[src/rtl/lsu_pkg.sv]
// lsu_pkg: size encodings, FSM states and defaults shared by the load/store unit.
package lsu_pkg;
    localparam int MEM_WORDS_DEFAULT = 2048;
    typedef enum logic [1:0] {SZ_BYTE = 2'd0, SZ_HALF = 2'd1, SZ_WORD = 2'd2, SZ_ILL = 2'd3} size_e;
    typedef enum logic [1:0] {IDLE, LOAD, MERGE, ERR} state_e;
    function automatic logic misaligned(size_e size, logic [1:0] offset);
        return (size == SZ_HALF && offset[0]) || (size == SZ_WORD && offset != 2'b00);
    endfunction
endpackage

[src/rtl/lsu_if.sv]
// lsu_if: pipeline request/response channel plus the data_memory port of the load/store unit.
interface lsu_if;
    logic        req_valid;
    logic        req_ready;
    logic        req_write;
    logic [1:0]  req_size;
    logic        req_unsigned;
    logic [31:0] req_addr;
    logic [31:0] req_wdata;
    logic        resp_valid;
    logic [31:0] resp_rdata;
    logic        resp_err;
    logic [31:0] mem_address;
    logic        mem_operation;
    logic [31:0] mem_write_data;
    logic [31:0] mem_data;
    modport master(
        output req_valid, req_write, req_size, req_unsigned, req_addr, req_wdata, mem_data,
        input  req_ready, resp_valid, resp_rdata, resp_err, mem_address, mem_operation, mem_write_data
    );
    modport slave(
        input  req_valid, req_write, req_size, req_unsigned, req_addr, req_wdata, mem_data,
        output req_ready, resp_valid, resp_rdata, resp_err, mem_address, mem_operation, mem_write_data
    );
endinterface

[src/rtl/lsu_lane_align.sv]
// lsu_lane_align: little-endian lane extract with sign/zero extension, and sub-word lane merge.
module lsu_lane_align
    import lsu_pkg::*;
(
    input  logic [31:0] word,
    input  logic [1:0]  offset,
    input  size_e       size,
    input  logic        zext,
    input  logic [31:0] wdata,
    output logic [31:0] rdata,
    output logic [31:0] merged
);
    logic [4:0]  sh;
    logic [15:0] lane;
    logic [31:0] mask;
    assign sh     = {offset, 3'b000};
    assign lane   = 16'(word >> sh);
    assign mask   = (size == SZ_BYTE ? 32'h0000_00ff : size == SZ_HALF ? 32'h0000_ffff : 32'hffff_ffff) << sh;
    assign rdata  = size == SZ_BYTE ? {{24{~zext & lane[7]}}, lane[7:0]} :
                    size == SZ_HALF ? {{16{~zext & lane[15]}}, lane[15:0]} : word;
    assign merged = (word & ~mask) | ((wdata << sh) & mask);
endmodule

[src/rtl/load_store_unit.sv]
// load_store_unit: byte/half/word loads and stores to data_memory with read-modify-write
// for sub-word stores and error detection that never touches memory.
module load_store_unit
    import lsu_pkg::*;
#(
    parameter int MEM_WORDS = MEM_WORDS_DEFAULT
) (
    input logic  clk,
    input logic  rst_n,
    lsu_if.slave bus
);
    state_e      state;
    logic [31:0] addr_q;
    logic [31:0] wdata_q;
    size_e       size_q;
    logic        zext_q;
    size_e       req_size;
    logic        accept;
    logic        bad;
    logic        word_store;
    logic [31:0] rdata;
    logic [31:0] merged;
    assign req_size   = size_e'(bus.req_size);
    assign bus.req_ready = rst_n && state == IDLE;
    assign accept     = bus.req_valid && bus.req_ready;
    assign bad        = req_size == SZ_ILL || misaligned(req_size, bus.req_addr[1:0]) ||
                        {6'b0, bus.req_addr[27:2]} >= 32'(MEM_WORDS);
    assign word_store = accept && !bad && bus.req_write && req_size == SZ_WORD;
    // Memory port is combinational so the RAM sees the write or read in the same cycle.
    assign bus.mem_address    = state == IDLE ? bus.req_addr : addr_q;
    assign bus.mem_operation  = rst_n && (word_store || state == MERGE);
    assign bus.mem_write_data = state == MERGE ? merged : bus.req_wdata;
    lsu_lane_align u_align (
        .word  (bus.mem_data),
        .offset(addr_q[1:0]),
        .size  (size_q),
        .zext  (zext_q),
        .wdata (wdata_q),
        .rdata (rdata),
        .merged(merged)
    );
    always_ff @(posedge clk) begin
        if (!rst_n) begin
            state          <= IDLE;
            addr_q         <= '0;
            wdata_q        <= '0;
            size_q         <= SZ_BYTE;
            zext_q         <= 1'b0;
            bus.resp_valid <= 1'b0;
            bus.resp_err   <= 1'b0;
            bus.resp_rdata <= '0;
        end else begin
            bus.resp_valid <= 1'b0;
            bus.resp_err   <= 1'b0;
            bus.resp_rdata <= '0;
            case (state)
                IDLE: if (accept) begin
                    addr_q  <= bus.req_addr;
                    wdata_q <= bus.req_wdata;
                    size_q  <= req_size;
                    zext_q  <= bus.req_unsigned;
                    if (bad) begin
                        state          <= ERR;
                        bus.resp_valid <= 1'b1;
                        bus.resp_err   <= 1'b1;
                    end else if (word_store) begin
                        bus.resp_valid <= 1'b1;
                    end else begin
                        state <= bus.req_write ? MERGE : LOAD;
                    end
                end
                LOAD: begin
                    bus.resp_valid <= 1'b1;
                    bus.resp_rdata <= rdata;
                    state          <= IDLE;
                end
                MERGE: begin
                    bus.resp_valid <= 1'b1;
                    state          <= IDLE;
                end
                default: state <= IDLE;
            endcase
        end
    end
endmodule

[src/flat_wrapper.sv]
// flat-port wrapper written by rule: the top's interface ports become plain ports
module load_store_unit_flat import lsu_pkg::*;
#(
    parameter int MEM_WORDS = MEM_WORDS_DEFAULT
)
  (clk, rst_n, bus_req_valid, bus_req_write, bus_req_size, bus_req_unsigned, bus_req_addr, bus_req_wdata, bus_mem_data, bus_req_ready, bus_resp_valid, bus_resp_rdata, bus_resp_err, bus_mem_address, bus_mem_operation, bus_mem_write_data);
  lsu_if bus_i ();
  input logic clk;
  input logic rst_n;
  input wire logic [$bits(bus_i.req_valid)-1:0] bus_req_valid;
  input wire logic [$bits(bus_i.req_write)-1:0] bus_req_write;
  input wire logic [$bits(bus_i.req_size)-1:0] bus_req_size;
  input wire logic [$bits(bus_i.req_unsigned)-1:0] bus_req_unsigned;
  input wire logic [$bits(bus_i.req_addr)-1:0] bus_req_addr;
  input wire logic [$bits(bus_i.req_wdata)-1:0] bus_req_wdata;
  input wire logic [$bits(bus_i.mem_data)-1:0] bus_mem_data;
  output wire logic [$bits(bus_i.req_ready)-1:0] bus_req_ready;
  output wire logic [$bits(bus_i.resp_valid)-1:0] bus_resp_valid;
  output wire logic [$bits(bus_i.resp_rdata)-1:0] bus_resp_rdata;
  output wire logic [$bits(bus_i.resp_err)-1:0] bus_resp_err;
  output wire logic [$bits(bus_i.mem_address)-1:0] bus_mem_address;
  output wire logic [$bits(bus_i.mem_operation)-1:0] bus_mem_operation;
  output wire logic [$bits(bus_i.mem_write_data)-1:0] bus_mem_write_data;
  assign bus_i.req_valid = bus_req_valid;
  assign bus_i.req_write = bus_req_write;
  assign bus_i.req_size = bus_req_size;
  assign bus_i.req_unsigned = bus_req_unsigned;
  assign bus_i.req_addr = bus_req_addr;
  assign bus_i.req_wdata = bus_req_wdata;
  assign bus_i.mem_data = bus_mem_data;
  assign bus_req_ready = bus_i.req_ready;
  assign bus_resp_valid = bus_i.resp_valid;
  assign bus_resp_rdata = bus_i.resp_rdata;
  assign bus_resp_err = bus_i.resp_err;
  assign bus_mem_address = bus_i.mem_address;
  assign bus_mem_operation = bus_i.mem_operation;
  assign bus_mem_write_data = bus_i.mem_write_data;
  load_store_unit #(.MEM_WORDS(MEM_WORDS)) u_core (.clk(clk), .rst_n(rst_n), .bus(bus_i));
endmodule
[config.mk]
export PLATFORM = ihp-sg13g2
export DESIGN_NAME = load_store_unit_flat
export DESIGN_NICKNAME = d
export VERILOG_FILES = /design/src/rtl/lsu_pkg.sv /design/src/rtl/lsu_if.sv /design/src/rtl/lsu_lane_align.sv /design/src/rtl/load_store_unit.sv /design/src/flat_wrapper.sv
export SDC_FILE = /design/constraint.sdc
export NUM_CORES = 1
export LEC_CHECK = 0
export BUFFER_PORTS_ARGS = -buffer_cell sg13g2_buf_4
export CAP_MARGIN = 0
export CORE_ASPECT_RATIO = 0.8
export CORE_MARGIN = 17
export CORE_UTILIZATION = 40
export CTS_CLUSTER_DIAMETER = 60
export CTS_CLUSTER_SIZE = 6
export DETAILED_ROUTE_END_ITERATION = 10
export PLACE_DENSITY = 0.7
export SYNTH_ARGS = -nofsm -noshare
export SYNTH_HDL_FRONTEND = slang
export SYNTH_SLANG_ARGS = --single-unit
export TNS_END_PERCENT = 1
[constraint.sdc]
create_clock -name clk -period 1.65 [get_ports clk]
set_clock_uncertainty 0.05 [all_clocks]
set_input_delay 0.165 -clock clk [delete_from_list [all_inputs] [get_ports clk]]
set_output_delay 0.165 -clock clk [all_outputs]
set_load 0.05 [all_outputs]
[ihp-sg13g2_excerpts/config.mk]
# From ihp-sg13g2/config.mk (excerpt)
# A value set with ?= is a default, which the design's own settings replace.
export DONT_USE_CELLS += \
sg13g2_lgcp_1 \
sg13g2_sighold \
sg13g2_slgcp_1 \
sg13g2_dfrbp_2
export IO_PLACER_V ?= Metal2
export IO_PLACER_H ?= Metal3
export MIN_ROUTING_LAYER    ?= Metal2
export MAX_ROUTING_LAYER    ?= Metal5
[ihp-sg13g2_excerpts/tech.lef]
# From ihp-sg13g2/lef/sg13g2_tech.lef (excerpt)
LAYER Metal2
  TYPE ROUTING ;
  DIRECTION VERTICAL ;
  PITCH 0.48 ;
  WIDTH 0.20 ;
END Metal2
LAYER Metal3
  TYPE ROUTING ;
  DIRECTION HORIZONTAL ;
  PITCH 0.42 ;
  WIDTH 0.20 ;
END Metal3
LAYER Metal4
  TYPE ROUTING ;
  DIRECTION VERTICAL ;
  PITCH 0.48 ;
  WIDTH 0.20 ;
END Metal4
LAYER Metal5
  TYPE ROUTING ;
  DIRECTION HORIZONTAL ;
  PITCH 0.42 ;
  WIDTH 0.20 ;
END Metal5
# From ihp-sg13g2/lef/sg13g2_stdcell.lef (excerpt)
SITE CoreSite
  CLASS CORE ;
  SIZE 0.48 BY 3.78 ;
END CoreSite
[ihp-sg13g2_excerpts/setRC.tcl]
# From ihp-sg13g2/setRC.tcl (excerpt)
# kohm/um and pF/um, for estimates until the routed wires are extracted.
set_layer_rc -layer Metal2 -resistance 2.53519E-03 -capacitance 1.69121E-04
set_layer_rc -layer Metal3 -resistance 1.54329E-03 -capacitance 1.82832E-04
set_layer_rc -layer Metal4 -resistance 6.31424E-04 -capacitance 1.66454E-04
set_layer_rc -layer Metal5 -resistance 6.84051E-04 -capacitance 8.57431E-05
set_wire_rc -signal -resistance 2.07259E-03 -capacitance 1.73072E-04
set_wire_rc -clock -resistance 2.48603E-03 -capacitance 1.44812E-04
[ihp-sg13g2_excerpts/cells.lib]
/* An excerpt, not the whole library; the values are those that the flow read. Cells: for some kinds
   of gate, the type with the most instances after synthesis of the first run. It also covers part
   of the worst setup path after layout of the first run. Some of that path's arcs have their delay
   table, in full. The other tables are samples, cut to their first index points. Other cells,
   attributes and tables are omitted. */
/* ihp-sg13g2/lib/sg13g2_stdcell_typ_1p20V_25C.lib */
library (sg13g2_stdcell_typ_1p20V_25C) {
  delay_model : table_lookup;
  capacitive_load_unit (1,pf);
  leakage_power_unit : "1pW";
  time_unit : "1ns";
  voltage_unit : "1V";
  nom_temperature : 25;
  nom_voltage : 1.2;
  operating_conditions (sg13g2_stdcell_typ_1p20V_25C) {
    process : 1;
    temperature : 25;
    voltage : 1.2;
  }
  lu_table_template (TIMING_DELAY_7x7ds1) {
    variable_1 : input_net_transition;
    variable_2 : total_output_net_capacitance;
  }
  power_lut_template (passive_POWER_7x1ds1) {
    variable_1 : input_transition_time;
  }
  cell (sg13g2_buf_1) {
    area : 7.2576;
    pin (X) {
      direction : "output";
      function : "A";
      timing () {
        related_pin : "A";
        timing_sense : positive_unate;
        timing_type : combinational;
        cell_fall (TIMING_DELAY_7x7ds1) {
          index_1 ("0.0186, 0.0966, 0.174, 0.3294, 0.6408, 1.263, 2.5074");
          index_2 ("0.001, 0.0234, 0.039, 0.0648, 0.108, 0.18, 0.3");
          values ( \
            "0.0526983, 0.107891, 0.142774, 0.200168, 0.296146, 0.455843, 0.722237", \
            "0.0854813, 0.142136, 0.177085, 0.234525, 0.330515, 0.491617, 0.756459", \
            "0.105421, 0.163464, 0.198522, 0.256115, 0.352066, 0.511884, 0.778005", \
            "0.132725, 0.194589, 0.229552, 0.287209, 0.383192, 0.54323, 0.809102", \
            "0.16867, 0.237272, 0.27227, 0.32979, 0.425438, 0.585066, 0.851331", \
            "0.212305, 0.292907, 0.329177, 0.387075, 0.482603, 0.641712, 0.908017", \
            "0.262584, 0.362418, 0.402889, 0.463657, 0.559591, 0.719389, 0.985341" \
          );
        }
      }
    }
    pin (A) {
      direction : "input";
      capacitance : 0.00226339;
    }
  }
  cell (sg13g2_dfrbpq_1) {
    area : 48.9888;
    cell_leakage_power : 510.516;
    pin (Q) {
      direction : "output";
      function : "IQ";
    }
    pin (CLK) {
      direction : "input";
      capacitance : 0.00276968;
      internal_power () {
        rise_power (passive_POWER_7x1ds1) {
          index_1 ("0.0186, 0.0966");
          values ( \
            "0.0110468, 0.0106605" \
          );
        }
      }
    }
    pin (D) {
      direction : "input";
      capacitance : 0.00141962;
    }
    pin (RESET_B) {
      direction : "input";
      capacitance : 0.00508666;
    }
    ff (IQ,IQN) {
      clear : "RESET_B'";
      clocked_on : "CLK";
      next_state : "D";
    }
  }
  cell (sg13g2_dfrbpq_2) {
    area : 50.8032;
    pin (Q) {
      direction : "output";
      function : "IQ";
      timing () {
        related_pin : "CLK";
        timing_sense : non_unate;
        timing_type : rising_edge;
        cell_fall (TIMING_DELAY_7x7ds1) {
          index_1 ("0.0186, 0.0966, 0.174, 0.3294, 0.6408, 1.263, 2.5074");
          index_2 ("0.001, 0.0468, 0.078, 0.1296, 0.216, 0.36, 0.6");
          values ( \
            "0.166796, 0.229169, 0.264228, 0.321604, 0.417295, 0.576601, 0.841756", \
            "0.204373, 0.266674, 0.301771, 0.359087, 0.454836, 0.614001, 0.879566", \
            "0.229688, 0.291984, 0.327085, 0.384473, 0.480137, 0.639458, 0.904642", \
            "0.266348, 0.328652, 0.363775, 0.42114, 0.516847, 0.676008, 0.941281", \
            "0.317347, 0.379652, 0.414753, 0.472102, 0.567793, 0.727, 0.992259", \
            "0.386113, 0.448498, 0.483598, 0.540978, 0.636648, 0.795895, 1.06114", \
            "0.47277, 0.535037, 0.570129, 0.627507, 0.723248, 0.882508, 1.14765" \
          );
        }
      }
    }
    pin (CLK) {
      direction : "input";
      capacitance : 0.00277906;
    }
    pin (D) {
      direction : "input";
      capacitance : 0.00142328;
    }
    pin (RESET_B) {
      direction : "input";
      capacitance : 0.00513072;
    }
    ff (IQ,IQN) {
      clear : "RESET_B'";
      clocked_on : "CLK";
      next_state : "D";
    }
  }
  cell (sg13g2_mux2_1) {
    area : 18.144;
    cell_leakage_power : 246.339;
    pin (X) {
      direction : "output";
      function : "(!S*A0)+(S*A1)";
    }
    pin (A0) {
      direction : "input";
      capacitance : 0.00278055;
    }
    pin (A1) {
      direction : "input";
      capacitance : 0.00288461;
    }
    pin (S) {
      direction : "input";
      capacitance : 0.00505031;
    }
  }
  cell (sg13g2_nand3_1) {
    area : 9.072;
    cell_leakage_power : 87.1848;
    pin (Y) {
      direction : "output";
      function : "!(A*B*C)";
    }
    pin (A) {
      direction : "input";
      capacitance : 0.00287977;
    }
    pin (B) {
      direction : "input";
      capacitance : 0.00300949;
    }
    pin (C) {
      direction : "input";
      capacitance : 0.00297917;
    }
  }
  cell (sg13g2_o21ai_1) {
    area : 9.072;
    cell_leakage_power : 126.64;
    pin (Y) {
      direction : "output";
      function : "!((A1+A2)*B1)";
    }
    pin (A1) {
      direction : "input";
      capacitance : 0.00337155;
    }
    pin (A2) {
      direction : "input";
      capacitance : 0.0033406;
    }
    pin (B1) {
      direction : "input";
      capacitance : 0.00320963;
    }
  }
}
The excerpt's cells in the synthesized netlist of the first run
{ "synth_cell_usage": {"columns": ["cell", "n", "total_area_um2"], "rows": [
  ["o21ai_1", 118, 1070.5],
  ["dfrbpq_1", 103, 5045.8],
  ["mux2_1", 89, 1614.8],
  ["nand3_1", 75, 680.4],
  ["buf_1", 17, 123.4],
  ["types not in the excerpt (26)", 302, 2664.4],
  ["total", 704, 11199.3]
]} }

Slew, load and delay along the final worst setup path of the first run
With extracted wires. A load is pins plus wire; the timer also models wire resistance, so a delay can differ from the table's value at that load.
{ "layout_launch": {"path_kind": "reg-to-output", "launch_clk_at_ns": 0.2907} }
{ "layout_arcs": {"columns": ["cell", "pins", "edges", "wire_delay_in_ns", "input_slew_ns", "fanout", "load_cap_pF", "arc_delay_ns"], "rows": [
  ["dfrbpq_2", "CLK->Q", "rise->fall", 0.0000, 0.0303, 7, 0.0350, 0.2185],
  ["buf_1", "A->X", "fall->fall", 0.0005, 0.0662, 8, 0.0380, 0.1611],
  ["o21ai_1", "B1->Y", "fall->rise", 0.0002, 0.1230, 2, 0.0114, 0.1029],
  ["and2_2", "B->X", "rise->rise", 0.0001, 0.1452, 8, 0.0499, 0.2188],
  ["a21oi_1", "A2->Y", "rise->fall", 0.0008, 0.1132, 1, 0.0101, 0.1196],
  ["a22oi_1", "B2->Y", "fall->rise", 0.0002, 0.0830, 1, 0.0086, 0.1186],
  ["buf_4", "A->X", "rise->rise", 0.0001, 0.1105, 1, 0.0548, 0.1620]
]} }
{ "layout_capture": {"arrival_time_ns": 1.3951, "required_ns": 1.4350, "path_slack_ns": 0.0399} }

==> results of run 1 <==
## cell type report
cell class | instances | area, um2 | area share [%]
timing repair buffer | 357 | 4720 | 28.1
multi-input combinational | 463 | 5060 | 30.2
tie | 103 | 748 | 4.45
clock inverter | 9 | 49.0 | 0.292
inverter | 74 | 405 | 2.41
sequential | 103 | 5050 | 30.1
clock buffer | 17 | 749 | 4.46
## Yosys cell counts, drive strengths merged
cell type / n
and3: 1
a221oi: 1
nor3: 4
a21oi: 45
nor2b: 4
nand4: 1
or2: 1
or3: 1
a21o: 1
nor2: 10
and2: 10
o21ai: 118
nand2: 55
nand3: 75
inv: 74
mux2: 89
nand3b: 8
a22oi: 26
tiehi: 1
nand2b: 8
nor4: 3
buf: 63
or4: 1
dfrbpq: 103
mux4: 1
## layer usage
| layer | up-vias | global-route usage, % |
|---|---|---|
| Metal5 | - | 0 |
| Metal4 | 0 | 0.465 |
| Metal3 | 99 | 16.3 |
| Metal2 | 2775 | 23.2 |
| Metal1 | 3241 | - |
## cells by family after synthesis
family          count (synthesis)  synth area share [%]
compound gates                191                  16.0
simple gates                  182                  14.3
buf+inv                       137                  9.87
flops                         103                  45.1
mux                            90                  14.8
other cells                     1                0.0648
## flip-flops by register name, indices dropped and copies added, names as in the netlist
name,flops
u_core.size_q,2
u_core.bus.resp_err,1
u_core.wdata_q,32
u_core.zext_q,1
u_core.bus.resp_rdata,32
u_core.bus.resp_valid,1
u_core.state,2
u_core.addr_q,32
## metrics by stage
stage | cell area (um2) | instances | setup TNS [ps] | hold slack (ps) | util (%)
final | 16800 | 1126 | 0 | 15.8 | 61.0
after global placement | 14800 | 1033 | 0 | 227 | 53.9
after floorplan | 11900 | 806 | 0 | 188 | -
after detailed placement | 14800 | 1033 | 0 | 234 | 53.9
after CTS | 16500 | 1114 | -279 | 3.05 | 60.1
after global routing | 16800 | 1126 | -180 | 4.45 | 61.0
## how the worst max path moves through the flow
stage	start	end	slack, ps	cells after the start
final	u_core.addr_q[1]$_SDFFE_PN0P_	bus_mem_write_data[28]	40	6
after global routing	u_core.addr_q[0]$_SDFFE_PN0P_	bus_mem_write_data[28]	-40	7
after CTS	u_core.addr_q[1]$_SDFFE_PN0P_	bus_mem_write_data[20]	-30	6
after detailed placement	u_core.addr_q[0]$_SDFFE_PN0P_	u_core.bus.resp_rdata[11]$_SDFF_PN0_	170	8
after global placement	u_core.addr_q[0]$_SDFFE_PN0P_	u_core.bus.resp_rdata[10]$_SDFF_PN0_	220	8
after floorplan	u_core.addr_q[0]$_SDFFE_PN0P_	bus_mem_write_data[16]	290	7
## power by group
| part | internal (uW) | switching (uW) | total (uW) |
|---|---|---|---|
| Sequential | 3570 | 64.3 | 3630 |
| Clock | 1470 | 756 | 2220 |
| Combinational | 693 | 835 | 1530 |
## worst register-to-register path, delay by kind of cell (launching register included)
kind	cells	stage delay (ps)
flops	1	240
buf+inv	3	790
simple gates	3	250
compound gates	1	60
## repair_timing
action                                  CTS  global route
pin swaps                                 1             3
endpoints found under the setup margin   52            54
hold buffers                             54            10
gates resized for setup                  15            20
hold endpoints to repair                 53            10
setup buffers                             1             2
==> impl_metrics.prom, run 1 <==
# TYPE chip_impl_metric gauge
chip_impl_metric{name="worst-path-buf-inv",unit=""} 2
chip_impl_info{name="layout.cells.most_common",value="sg13g2_buf_4"} 1
chip_impl_metric{name="yosysWarningCount",unit=""} 1
chip_impl_metric{name="maxSlewViolCount",unit=""} 0
chip_impl_info{name="synth.area.top_cells",value="sg13g2_dfrbpq_1 45%, sg13g2_mux2_1 14%, sg13g2_o21ai_1 9.6%, sg13g2_nand3_1 6.1%, sg13g2_a21oi_1 3.6%"} 1
chip_impl_metric{name="power_per_cell_area",unit="mW/mm2"} 440
chip_impl_metric{name="last_weighted_congestion_value_of_the_routability_driven_placer",unit=""} 0.537
chip_impl_metric{name="maximum_level_of_the_cts_h_tree",unit=""} 4
chip_impl_info{name="rsz0062_at_grt",value="true"} 1
chip_impl_info{name="critPathKind",value="flip-flop to primary output"} 1
chip_impl_metric{name="cts.clk_slew.worst_paths",unit="ps"} 30
chip_impl_metric{name="globalRouteTotalUtil",unit="%"} 9.81
chip_impl_info{name="series_of_cell_instances_along_the_critical_path",value="buf_1 -> o21ai_1 -> and2_2 -> a21oi_1 -> a22oi_1 -> buf_4"} 1
chip_impl_metric{name="route.detailed.wl_per_inst",unit="um"} 27.1
chip_impl_metric{name="max_stage_delay",unit="ps"} 220
chip_impl_metric{name="detailed_place_hpwl",unit="um"} 24700
chip_impl_info{name="critical_path.startpoint_type",value="flip-flop"} 1
chip_impl_metric{name="synth_seq_cells",unit=""} 103
chip_impl_metric{name="io_buffer_count",unit=""} 202
chip_impl_metric{name="final.period_utilization",unit="%"} 97.6
chip_impl_metric{name="max-slew-margin-rel",unit="%"} 87.2
chip_impl_metric{name="worst_hold_path.num_cells",unit=""} 3
chip_impl_metric{name="core_region_area",unit="mm2"} 0.0275
chip_impl_metric{name="fillerInstances",unit=""} 1441
chip_impl_metric{name="top_fanout_value_on_the_critical_path",unit=""} 8
chip_impl_info{name="violations",value="fanout limit"} 1
chip_impl_info{name="crit_family",value="compound AO/OA/AOI/OAI gates"} 1
chip_impl_metric{name="post-route-drc-count",unit=""} 0
chip_impl_metric{name="detailedRoute.firstIterationViolations",unit=""} 294
chip_impl_metric{name="pin_count",unit=""} 203
chip_impl_info{name="whs_endpoint",value="u_core.wdata_q[1]$_SDFFE_PN0P_"} 1
chip_impl_metric{name="floorplan.die.height",unit="um"} 184
chip_impl_metric{name="maxCapViolCount",unit=""} 0
chip_impl_metric{name="final-setup-viol-count",unit=""} 0
chip_impl_metric{name="nNetsFinal",unit=""} 1222
chip_impl_metric{name="synthesis.instances",unit=""} 704
chip_impl_metric{name="detailroute.via_count",unit=""} 6115
chip_impl_metric{name="overall_power_consumption",unit="uW"} 7380
chip_impl_metric{name="reg2reg_setup_slack",unit="ps"} 150
chip_impl_metric{name="timing_worst_slew_pin_value",unit="ps"} 321
chip_impl_info{name="crit_path_end_kind",value="primary output"} 1
chip_impl_metric{name="antenna_cells_inserted",unit=""} 0
chip_impl_metric{name="synth.lib_cells_used.distinct",unit=""} 31
chip_impl_metric{name="antenna_violations_before_repair",unit=""} 0
chip_impl_metric{name="timing.critical_path.arrival",unit="ps"} 1400
chip_impl_metric{name="worst_ir_drop_vdd",unit="uV"} 8210
chip_impl_metric{name="grt_start_max_net_pins",unit=""} 17
chip_impl_metric{name="worst_r2r_path_depth",unit=""} 7
chip_impl_metric{name="die-area",unit="mm2"} 0.0406
chip_impl_metric{name="cts_max_path_buffers",unit=""} 2
chip_impl_metric{name="grt_first_pass_wirelength",unit="um"} 45000
chip_impl_metric{name="leakagePower",unit="uW"} 0.809
chip_impl_metric{name="synthesis.area",unit="mm2"} 0.0112
chip_impl_metric{name="metal3_wire_len",unit="um"} 13700
chip_impl_metric{name="postSynthAreaPerCell",unit="um2"} 15.9
chip_impl_metric{name="final_layout_size_suffix_gt1_share",unit="%"} 23.1
chip_impl_metric{name="antenna_left",unit=""} 0
chip_impl_metric{name="synthToLayoutAreaGrowth",unit="%"} 49.8
chip_impl_info{name="slowest_stage",value="sg13g2_dfrbpq_2"} 1
chip_impl_metric{name="cts_made_buffers",unit=""} 17
chip_impl_info{name="outcome",value="complete, but fails checks"} 1
chip_impl_metric{name="drt-vias-per-instance",unit=""} 5.43
chip_impl_info{name="tritoncts",value="done"} 1
chip_impl_metric{name="first_pass_iters",unit=""} 4
chip_impl_info{name="maxUsedRoutingLayer",value="Metal4"} 1
chip_impl_metric{name="cp_required",unit="ps"} 1430
chip_impl_metric{name="pre_cts_ws",unit="ps"} 168
chip_impl_metric{name="synth_largest_type_area_fraction",unit="%"} 45.1
chip_impl_info{name="hp-start",value="bus_req_wdata[1]"} 1
chip_impl_metric{name="worst_skew_pair.late_latency",unit="ps"} 290
chip_impl_metric{name="setup_ws",unit="ps"} 39.9
chip_impl_metric{name="chipWidth",unit="um"} 221
chip_impl_metric{name="clock_sinks",unit=""} 103
chip_impl_metric{name="route.final.wire_length",unit="um"} 30500
chip_impl_metric{name="route.layer.metal2.wl",unit="um"} 16000
chip_impl_metric{name="grt_overflow_total",unit=""} 0
chip_impl_metric{name="max_clock_freq",unit="MHz"} 621
chip_impl_info{name="worstReg2RegEnd",value="u_core.wdata_q[0]$_SDFFE_PN0P_"} 1
chip_impl_metric{name="drv_fanout",unit=""} 1
chip_impl_metric{name="min_period",unit="ps"} 1610
chip_impl_info{name="worst_hold_path_type",value="input pin to flip-flop"} 1
chip_impl_info{name="cts.root.buffer_cell",value="sg13g2_buf_8"} 1
chip_impl_metric{name="detailroute.wirelength.metal4",unit="um"} 881
chip_impl_metric{name="floorplan.rows",unit=""} 39
chip_impl_metric{name="synth-seq-area-share",unit="%"} 45.1
chip_impl_info{name="final_cell_mix",value="208 x sg13g2_buf_4, 118 x sg13g2_o21ai_1, 103 x sg13g2_tiehi, 100 x sg13g2_dfrbpq_1, 89 x sg13g2_mux2_1"} 1
chip_impl_metric{name="grt_pass1_vias",unit=""} 6459
chip_impl_info{name="synth_top_cell_by_area",value="sg13g2_dfrbpq_1"} 1
chip_impl_metric{name="num_tap_cells",unit=""} 0
chip_impl_metric{name="start_util",unit="%"} 40.7
chip_impl_info{name="critical_path.reg2reg.startpoint",value="u_core.state[1]$_SDFFE_PN0P_"} 1
chip_impl_metric{name="final_hold_viol_count",unit=""} 0
No activity file was read; power rests on OpenSTA's default activity.
==> run 2: changes to the inputs <==
==> constraint.sdc (replaced) <==
create_clock -name clk -period 1.65 [get_ports clk]
set_clock_uncertainty 0.05 [all_clocks]
set_input_delay 0.0825 -clock clk [delete_from_list [all_inputs] [get_ports clk]]
set_output_delay 0.0825 -clock clk [all_outputs]
set_load 0.05 [all_outputs]
==> impl_metrics.prom, run 2 (synthesis results as in run 1) <==
# TYPE chip_impl_metric gauge
chip_impl_metric{name="last_weighted_congestion_value_of_the_routability_driven_placer",unit=""} 0.531
chip_impl_metric{name="maximum_level_of_the_cts_h_tree",unit=""} 4
chip_impl_metric{name="globalRouteTotalUtil",unit="%"} 10.3
chip_impl_metric{name="pre_cts_ws",unit="ps"} 191
chip_impl_metric{name="core_region_area",unit="mm2"} 0.0275
chip_impl_metric{name="cts_made_buffers",unit=""} 17
chip_impl_info{name="worstReg2RegEnd",value="u_core.bus.resp_rdata[10]$_SDFF_PN0_"} 1
chip_impl_info{name="cts.root.buffer_cell",value="sg13g2_buf_8"} 1
chip_impl_info{name="series_of_cell_instances_along_the_critical_path",value="buf_2 -> o21ai_1 -> and2_2 -> a21oi_1 -> a22oi_1 -> buf_8"} 1
chip_impl_metric{name="cts_max_path_buffers",unit=""} 2
chip_impl_metric{name="final_hold_viol_count",unit=""} 0
chip_impl_metric{name="final.period_utilization",unit="%"} 96.8
chip_impl_metric{name="num_tap_cells",unit=""} 0
chip_impl_metric{name="drv_fanout",unit=""} 1
chip_impl_metric{name="antenna_cells_inserted",unit=""} 0
chip_impl_metric{name="max_clock_freq",unit="MHz"} 626
chip_impl_metric{name="synthToLayoutAreaGrowth",unit="%"} 54.8
chip_impl_info{name="final_cell_mix",value="205 x sg13g2_buf_4, 118 x sg13g2_o21ai_1, 103 x sg13g2_tiehi, 102 x sg13g2_dfrbpq_1, 100 x sg13g2_dlygate4sd3_1"} 1
chip_impl_metric{name="max_stage_delay",unit="ps"} 230
chip_impl_metric{name="grt_start_max_net_pins",unit=""} 17
chip_impl_metric{name="post-route-drc-count",unit=""} 0
chip_impl_info{name="critical_path.reg2reg.startpoint",value="u_core.addr_q[1]$_SDFFE_PN0P_"} 1
chip_impl_metric{name="cts.clk_slew.worst_paths",unit="ps"} 30
chip_impl_metric{name="grt_overflow_total",unit=""} 0
chip_impl_metric{name="chipWidth",unit="um"} 221
chip_impl_metric{name="worst_hold_path.num_cells",unit=""} 4
chip_impl_metric{name="io_buffer_count",unit=""} 202
chip_impl_metric{name="setup_ws",unit="ps"} 52.9
chip_impl_metric{name="timing.critical_path.arrival",unit="ps"} 1460
chip_impl_metric{name="reg2reg_setup_slack",unit="ps"} 140
chip_impl_metric{name="power_per_cell_area",unit="mW/mm2"} 429
chip_impl_metric{name="worst_ir_drop_vdd",unit="uV"} 9070
chip_impl_metric{name="pin_count",unit=""} 203
chip_impl_metric{name="worst_r2r_path_depth",unit=""} 8
chip_impl_metric{name="start_util",unit="%"} 40.7
chip_impl_metric{name="detailed_place_hpwl",unit="um"} 24300
chip_impl_info{name="hp-start",value="bus_req_valid"} 1
chip_impl_info{name="violations",value="fanout limit"} 1
chip_impl_metric{name="maxSlewViolCount",unit=""} 0
chip_impl_info{name="whs_endpoint",value="u_core.size_q[1]$_SDFFE_PN0P_"} 1
chip_impl_metric{name="grt_pass1_vias",unit=""} 6686
chip_impl_metric{name="leakagePower",unit="uW"} 0.785
chip_impl_info{name="layout.cells.most_common",value="sg13g2_buf_4"} 1
chip_impl_metric{name="fin_hold_ws",unit="ps"} 22.5
chip_impl_info{name="critical_path.startpoint_type",value="flip-flop"} 1
chip_impl_metric{name="route.detailed.wl_per_inst",unit="um"} 27.0
chip_impl_info{name="rsz0062_at_grt",value="true"} 1
chip_impl_metric{name="die-area",unit="mm2"} 0.0406
chip_impl_metric{name="grt_first_pass_wirelength",unit="um"} 47600
chip_impl_metric{name="max-slew-margin-rel",unit="%"} 85.6
chip_impl_metric{name="cp_required",unit="ps"} 1520
chip_impl_info{name="crit_path_end_kind",value="primary output"} 1
chip_impl_metric{name="route.final.wire_length",unit="um"} 31200
chip_impl_metric{name="floorplan.die.height",unit="um"} 184
chip_impl_info{name="critPathKind",value="flip-flop to primary output"} 1
chip_impl_metric{name="top_fanout_value_on_the_critical_path",unit=""} 8
chip_impl_metric{name="nNetsFinal",unit=""} 1251
chip_impl_info{name="tritoncts",value="done"} 1
chip_impl_metric{name="first_pass_iters",unit=""} 5
chip_impl_metric{name="drt-vias-per-instance",unit=""} 5.48
chip_impl_metric{name="detailedRoute.firstIterationViolations",unit=""} 393
chip_impl_metric{name="clock_sinks",unit=""} 103
chip_impl_info{name="slowest_stage",value="sg13g2_dfrbpq_1"} 1
chip_impl_metric{name="timing_worst_slew_pin_value",unit="ps"} 360
chip_impl_metric{name="final-setup-viol-count",unit=""} 0
chip_impl_metric{name="floorplan.rows",unit=""} 39
chip_impl_metric{name="min_period",unit="ps"} 1600
chip_impl_metric{name="maxCapViolCount",unit=""} 0
chip_impl_info{name="worst_hold_path_type",value="input pin to flip-flop"} 1
chip_impl_info{name="outcome",value="complete, but fails checks"} 1
chip_impl_metric{name="final_layout_size_suffix_gt1_share",unit="%"} 21.6
chip_impl_metric{name="antenna_violations_before_repair",unit=""} 0
chip_impl_info{name="biggestRegsByFlops",value="u_core.addr_q: 32 flops, u_core.bus.resp_rdata: 32 flops, u_core.wdata_q: 32 flops"} 1
chip_impl_metric{name="antenna_left",unit=""} 0
chip_impl_metric{name="worst_skew_pair.late_latency",unit="ps"} 300
chip_impl_metric{name="detailroute.via_count",unit=""} 6332
## run 2: critical path: cells and delay by family, from the launching register on
kind / cells / cell delay (ps)
AOI/OAI and AO/OA: 3 / 430
DFF: 1 / 230
and+or+nand+nor: 1 / 210
buffers and inverters: 2 / 290
## run 2: cell type report
type | count | area [um2]
clock buffers | 17 | 749
clock inverters | 9 | 49.0
fillers | 1413 | 10200
inverters | 74 | 403
multi-input cells | 463 | 5060
flip-flops and latches | 103 | 5050
tie cells | 103 | 748
repair buffers | 386 | 5290
## run 2: per-layer routing
metal	vias to the layer above	wire length (um)	track usage, %
Metal5	-	0	0
Metal4	0	1350	0.400
Metal3	182	13700	16.5
Metal2	2849	16100	25.3
Metal1	3301	-	-
## run 2: where the power goes
part | switching (uW) | internal (uW)
combinational | 847 | 740
sequential | 63.5 | 3560
clock | 763 | 1470
total | 1670 | 5770
## run 2: repair_timing
item / 4_1_cts / 5_1_grt
setup endpoints to repair: 25 / 38
pin swaps: 1 / 0
gates resized for setup: 5 / 15
setup buffers: 2 / 0
hold endpoints to repair: 99 / 0
hold buffers: 100 / 0
## run 2: per-stage QoR
stage | total power [uW] | instances | cell area (um2) | TNS [ps] | util, %
2_1_floorplan | 4540 | 806 | 11900 | 0 | -
3_3_place_gp | 5050 | 1027 | 14800 | 0 | 53.8
3_5_place_dp | 5060 | 1027 | 14800 | 0 | 53.8
4_1_cts | 7460 | 1155 | 17300 | 0 | 62.8
5_1_grt | 7700 | 1155 | 17300 | -359 | 63.0
6_report | 7450 | 1155 | 17300 | 0 | 63.0
## run 2: how the worst max path moves through the flow
stage / depth (start not counted) / startpoint / endpoint / slack, ps
after detailed placement: 8 / u_core.addr_q[0]$_SDFFE_PN0P_ / u_core.bus.resp_rdata[14]$_SDFF_PN0_ / 190
after global placement: 8 / u_core.addr_q[0]$_SDFFE_PN0P_ / u_core.bus.resp_rdata[14]$_SDFF_PN0_ / 230
final: 6 / u_core.addr_q[0]$_SDFFE_PN0P_ / bus_mem_write_data[28] / 50
after CTS: 7 / u_core.addr_q[0]$_SDFFE_PN0P_ / bus_mem_write_data[28] / 5
after global routing: 5 / u_core.state[1]$_SDFFE_PN0P_ / bus_mem_operation / -70
after floorplan: 7 / u_core.addr_q[0]$_SDFFE_PN0P_ / bus_mem_write_data[16] / 370
==> run 3: changes to the inputs <==
- MAX_ROUTING_LAYER: default -> Metal4
==> impl_metrics.prom, run 3 (synthesis results as in run 1) <==
# TYPE chip_impl_metric gauge
chip_impl_metric{name="die-area",unit="mm2"} 0.0406
chip_impl_metric{name="globalRouteTotalUtil",unit="%"} 14.3
chip_impl_metric{name="pin_count",unit=""} 203
chip_impl_metric{name="final-setup-viol-count",unit=""} 0
chip_impl_metric{name="num_tap_cells",unit=""} 0
chip_impl_metric{name="worst_skew_pair.late_latency",unit="ps"} 300
chip_impl_metric{name="chipWidth",unit="um"} 221
chip_impl_metric{name="synthToLayoutAreaGrowth",unit="%"} 54.7
chip_impl_info{name="layout.cells.most_common",value="sg13g2_buf_4"} 1
chip_impl_metric{name="cts_max_path_buffers",unit=""} 2
chip_impl_metric{name="nNetsFinal",unit=""} 1251
chip_impl_info{name="worstReg2RegEnd",value="u_core.bus.resp_rdata[10]$_SDFF_PN0_"} 1
chip_impl_metric{name="numPlacedInstances",unit=""} 1027
chip_impl_info{name="outcome",value="complete, but fails checks"} 1
chip_impl_metric{name="worst_ir_drop_vdd",unit="uV"} 8990
chip_impl_metric{name="floorplan.rows",unit=""} 39
chip_impl_info{name="worst_hold_path_type",value="input pin to flip-flop"} 1
chip_impl_metric{name="antenna_cells_inserted",unit=""} 0
chip_impl_metric{name="p_sw_share",unit="%"} 22.4
chip_impl_metric{name="drv_fanout",unit=""} 1
chip_impl_info{name="slowest_stage",value="sg13g2_dlygate4sd3_1"} 1
chip_impl_metric{name="min_period",unit="ps"} 1590
chip_impl_info{name="hp-start",value="bus_req_valid"} 1
chip_impl_info{name="final_cell_mix",value="206 x sg13g2_buf_4, 118 x sg13g2_o21ai_1, 103 x sg13g2_dfrbpq_1, 103 x sg13g2_tiehi, 100 x sg13g2_dlygate4sd3_1"} 1
chip_impl_metric{name="maximum_level_of_the_cts_h_tree",unit=""} 4
chip_impl_metric{name="p_int",unit="uW"} 5770
chip_impl_info{name="tritoncts",value="done"} 1
chip_impl_metric{name="start_util",unit="%"} 40.7
chip_impl_metric{name="antenna_left",unit=""} 0
chip_impl_metric{name="grt_overflow_total",unit=""} 0
chip_impl_metric{name="detailed_place_hpwl",unit="um"} 24300
chip_impl_info{name="critical_path.reg2reg.startpoint",value="u_core.addr_q[1]$_SDFFE_PN0P_"} 1
chip_impl_metric{name="route.final.wire_length",unit="um"} 31200
chip_impl_metric{name="max_clock_freq",unit="MHz"} 627
chip_impl_metric{name="clock_sinks",unit=""} 103
chip_impl_metric{name="io_buffer_count",unit=""} 202
chip_impl_metric{name="pwr-share-seq",unit="%"} 48.8
chip_impl_metric{name="leakagePower",unit="uW"} 0.786
chip_impl_metric{name="reg2reg_setup_slack",unit="ps"} 150
chip_impl_metric{name="grt_pass1_vias",unit=""} 6762
chip_impl_info{name="critical_path.startpoint_type",value="input pin"} 1
chip_impl_info{name="most_numerous_cell_on_the_critical_path",value="sg13g2_buf_4"} 1
chip_impl_metric{name="maxCapViolCount",unit=""} 0
chip_impl_metric{name="clock_power_share",unit="%"} 29.9
chip_impl_metric{name="last_weighted_congestion_value_of_the_routability_driven_placer",unit=""} 0.663
chip_impl_metric{name="cts.clk_slew.worst_paths",unit="ps"} 30
chip_impl_metric{name="comb_power_share",unit="%"} 21.3
chip_impl_info{name="violations",value="fanout limit"} 1
chip_impl_metric{name="finish.cell_count_without_fillers",unit=""} 1155
chip_impl_info{name="crit_path_start",value="bus_req_addr[13]"} 1
chip_impl_metric{name="final_layout_size_suffix_gt1_share",unit="%"} 21.6
chip_impl_info{name="whs_endpoint",value="u_core.size_q[1]$_SDFFE_PN0P_"} 1
chip_impl_metric{name="final_hold_viol_count",unit=""} 0
chip_impl_info{name="series_of_cell_instances_along_the_critical_path",value="dlygate4sd3_1 -> buf_4 -> nor4_1 -> nand4_1 -> or4_1 -> a21oi_1 -> buf_4"} 1
chip_impl_metric{name="detailroute.via_count",unit=""} 6298
chip_impl_metric{name="cp_required",unit="ps"} 1520
chip_impl_metric{name="grt_start_max_net_pins",unit=""} 17
chip_impl_metric{name="setup_ws",unit="ps"} 56.3
chip_impl_metric{name="worst_hold_path.num_cells",unit=""} 4
chip_impl_metric{name="core_region_area",unit="mm2"} 0.0275
chip_impl_metric{name="max_stage_delay",unit="ps"} 380
chip_impl_info{name="biggestRegsByFlops",value="u_core.addr_q: 32 flops, u_core.bus.resp_rdata: 32 flops, u_core.wdata_q: 32 flops"} 1
chip_impl_metric{name="maxSlewViolCount",unit=""} 0
chip_impl_metric{name="first_pass_iters",unit=""} 4
chip_impl_metric{name="detailed_place.area",unit="mm2"} 0.0148
chip_impl_metric{name="top_fanout_value_on_the_critical_path",unit=""} 3
chip_impl_metric{name="grt_first_pass_wirelength",unit="um"} 47700
chip_impl_info{name="cts.root.buffer_cell",value="sg13g2_buf_8"} 1
chip_impl_metric{name="area_of_all_placed_cells_without_fillers",unit="mm2"} 0.0173
chip_impl_metric{name="timing.critical_path.arrival",unit="ps"} 1460
chip_impl_metric{name="antenna_violations_before_repair",unit=""} 0
chip_impl_metric{name="switchingPower",unit="uW"} 1670
chip_impl_metric{name="route.detailed.wl_per_inst",unit="um"} 27.0
chip_impl_metric{name="pre_cts_ws",unit="ps"} 191
chip_impl_metric{name="fin_hold_ws",unit="ps"} 22.5
chip_impl_metric{name="drt-vias-per-instance",unit=""} 5.45
chip_impl_info{name="crit_path_end_kind",value="primary output"} 1
chip_impl_metric{name="detailedRoute.firstIterationViolations",unit=""} 387
chip_impl_metric{name="post-route-drc-count",unit=""} 0
chip_impl_metric{name="final.period_utilization",unit="%"} 96.6
chip_impl_metric{name="fillerInstances",unit=""} 1413
chip_impl_metric{name="max-slew-margin-rel",unit="%"} 86.1
chip_impl_metric{name="worst_r2r_path_depth",unit=""} 8
chip_impl_info{name="critPathKind",value="input pin to primary output"} 1
chip_impl_metric{name="power_per_cell_area",unit="mW/mm2"} 429
chip_impl_metric{name="final.setup.tns",unit="ps"} 0
chip_impl_info{name="rsz0062_at_grt",value="true"} 1
chip_impl_metric{name="cts_made_buffers",unit=""} 17
chip_impl_metric{name="timing_worst_slew_pin_value",unit="ps"} 348
chip_impl_metric{name="floorplan.die.height",unit="um"} 184
[run 3: cell types whose count changed in the layout (fill, tap and decap cells not counted)]
| cell | change |
|---|---|
| sg13g2_buf_1 | -1 |
| sg13g2_buf_2 | +1 |
| sg13g2_buf_4 | +1 |
| sg13g2_buf_8 | -1 |
| sg13g2_dfrbpq_1 | +1 |
| sg13g2_dfrbpq_2 | -1 |
| sg13g2_nor2_1 | +1 |
| sg13g2_nor2_2 | -1 |
[run 3: timing repair]
action | 4_1_cts | 5_1_grt
setup buffers | 2 | 0
pin swaps | 1 | 0
hold endpoints to repair | 99 | 0
hold buffers | 100 | 0
setup endpoints to repair | 25 | 38
gates resized for setup | 5 | 13
[run 3: power groups by stage]
stage	Combinational, uW	Clock (uW)	Sequential, uW
after floorplan	864	0	3670
after global placement	1400	0	3650
after detailed placement	1400	0	3660
after CTS	1570	2260	3630
after global routing	1700	2360	3640
final	1590	2230	3630
[run 3: metal layers]
| metal | up-vias | wire, um | part of all wire [%] | GRT usage (%) |
|---|---|---|---|---|
| Metal5 | - | 0 | 0 | - |
| Metal4 | 0 | 1070 | 3.4 | 0.378 |
| Metal3 | 160 | 13600 | 44 | 16.5 |
| Metal2 | 2836 | 16500 | 53 | 25.3 |
| Metal1 | 3302 | - | - | - |
[run 3: worst max-delay path by stage]
stage / to / slack [ps] / cells after the start
floorplan: bus_mem_write_data[16] / 370 / 7
global placement: u_core.bus.resp_rdata[14]$_SDFF_PN0_ / 230 / 8
detailed placement: u_core.bus.resp_rdata[14]$_SDFF_PN0_ / 190 / 8
CTS: bus_mem_write_data[28] / 5 / 7
global route: bus_mem_operation / -70 / 5
finish: bus_mem_operation / 60 / 7
[run 3: per-stage QoR]
step                power [uW]  util [%]
floorplan                 4540         -
global placement          5050      53.8
detailed placement        5060      53.8
CTS                       7460      62.8
global route              7700      63.0
finish                    7440      63.0
[run 3: final cells by class]
type	count	area, um2	share of cell area, %
Timing Repair Buffer	386	5280	30.5
Multi-Input combinational cell	463	5050	29.2
Sequential cell	103	5050	29.1
Clock buffer	17	749	4.32
Tie cell	103	748	4.31
Inverter	74	403	2.32
Clock inverter	9	49.0	0.283
[run 3: critical path, delay by kind of cell]
family	cells	cell delay (ps)
buf+inv	3	620
simple gates	3	660
compound gates	1	90
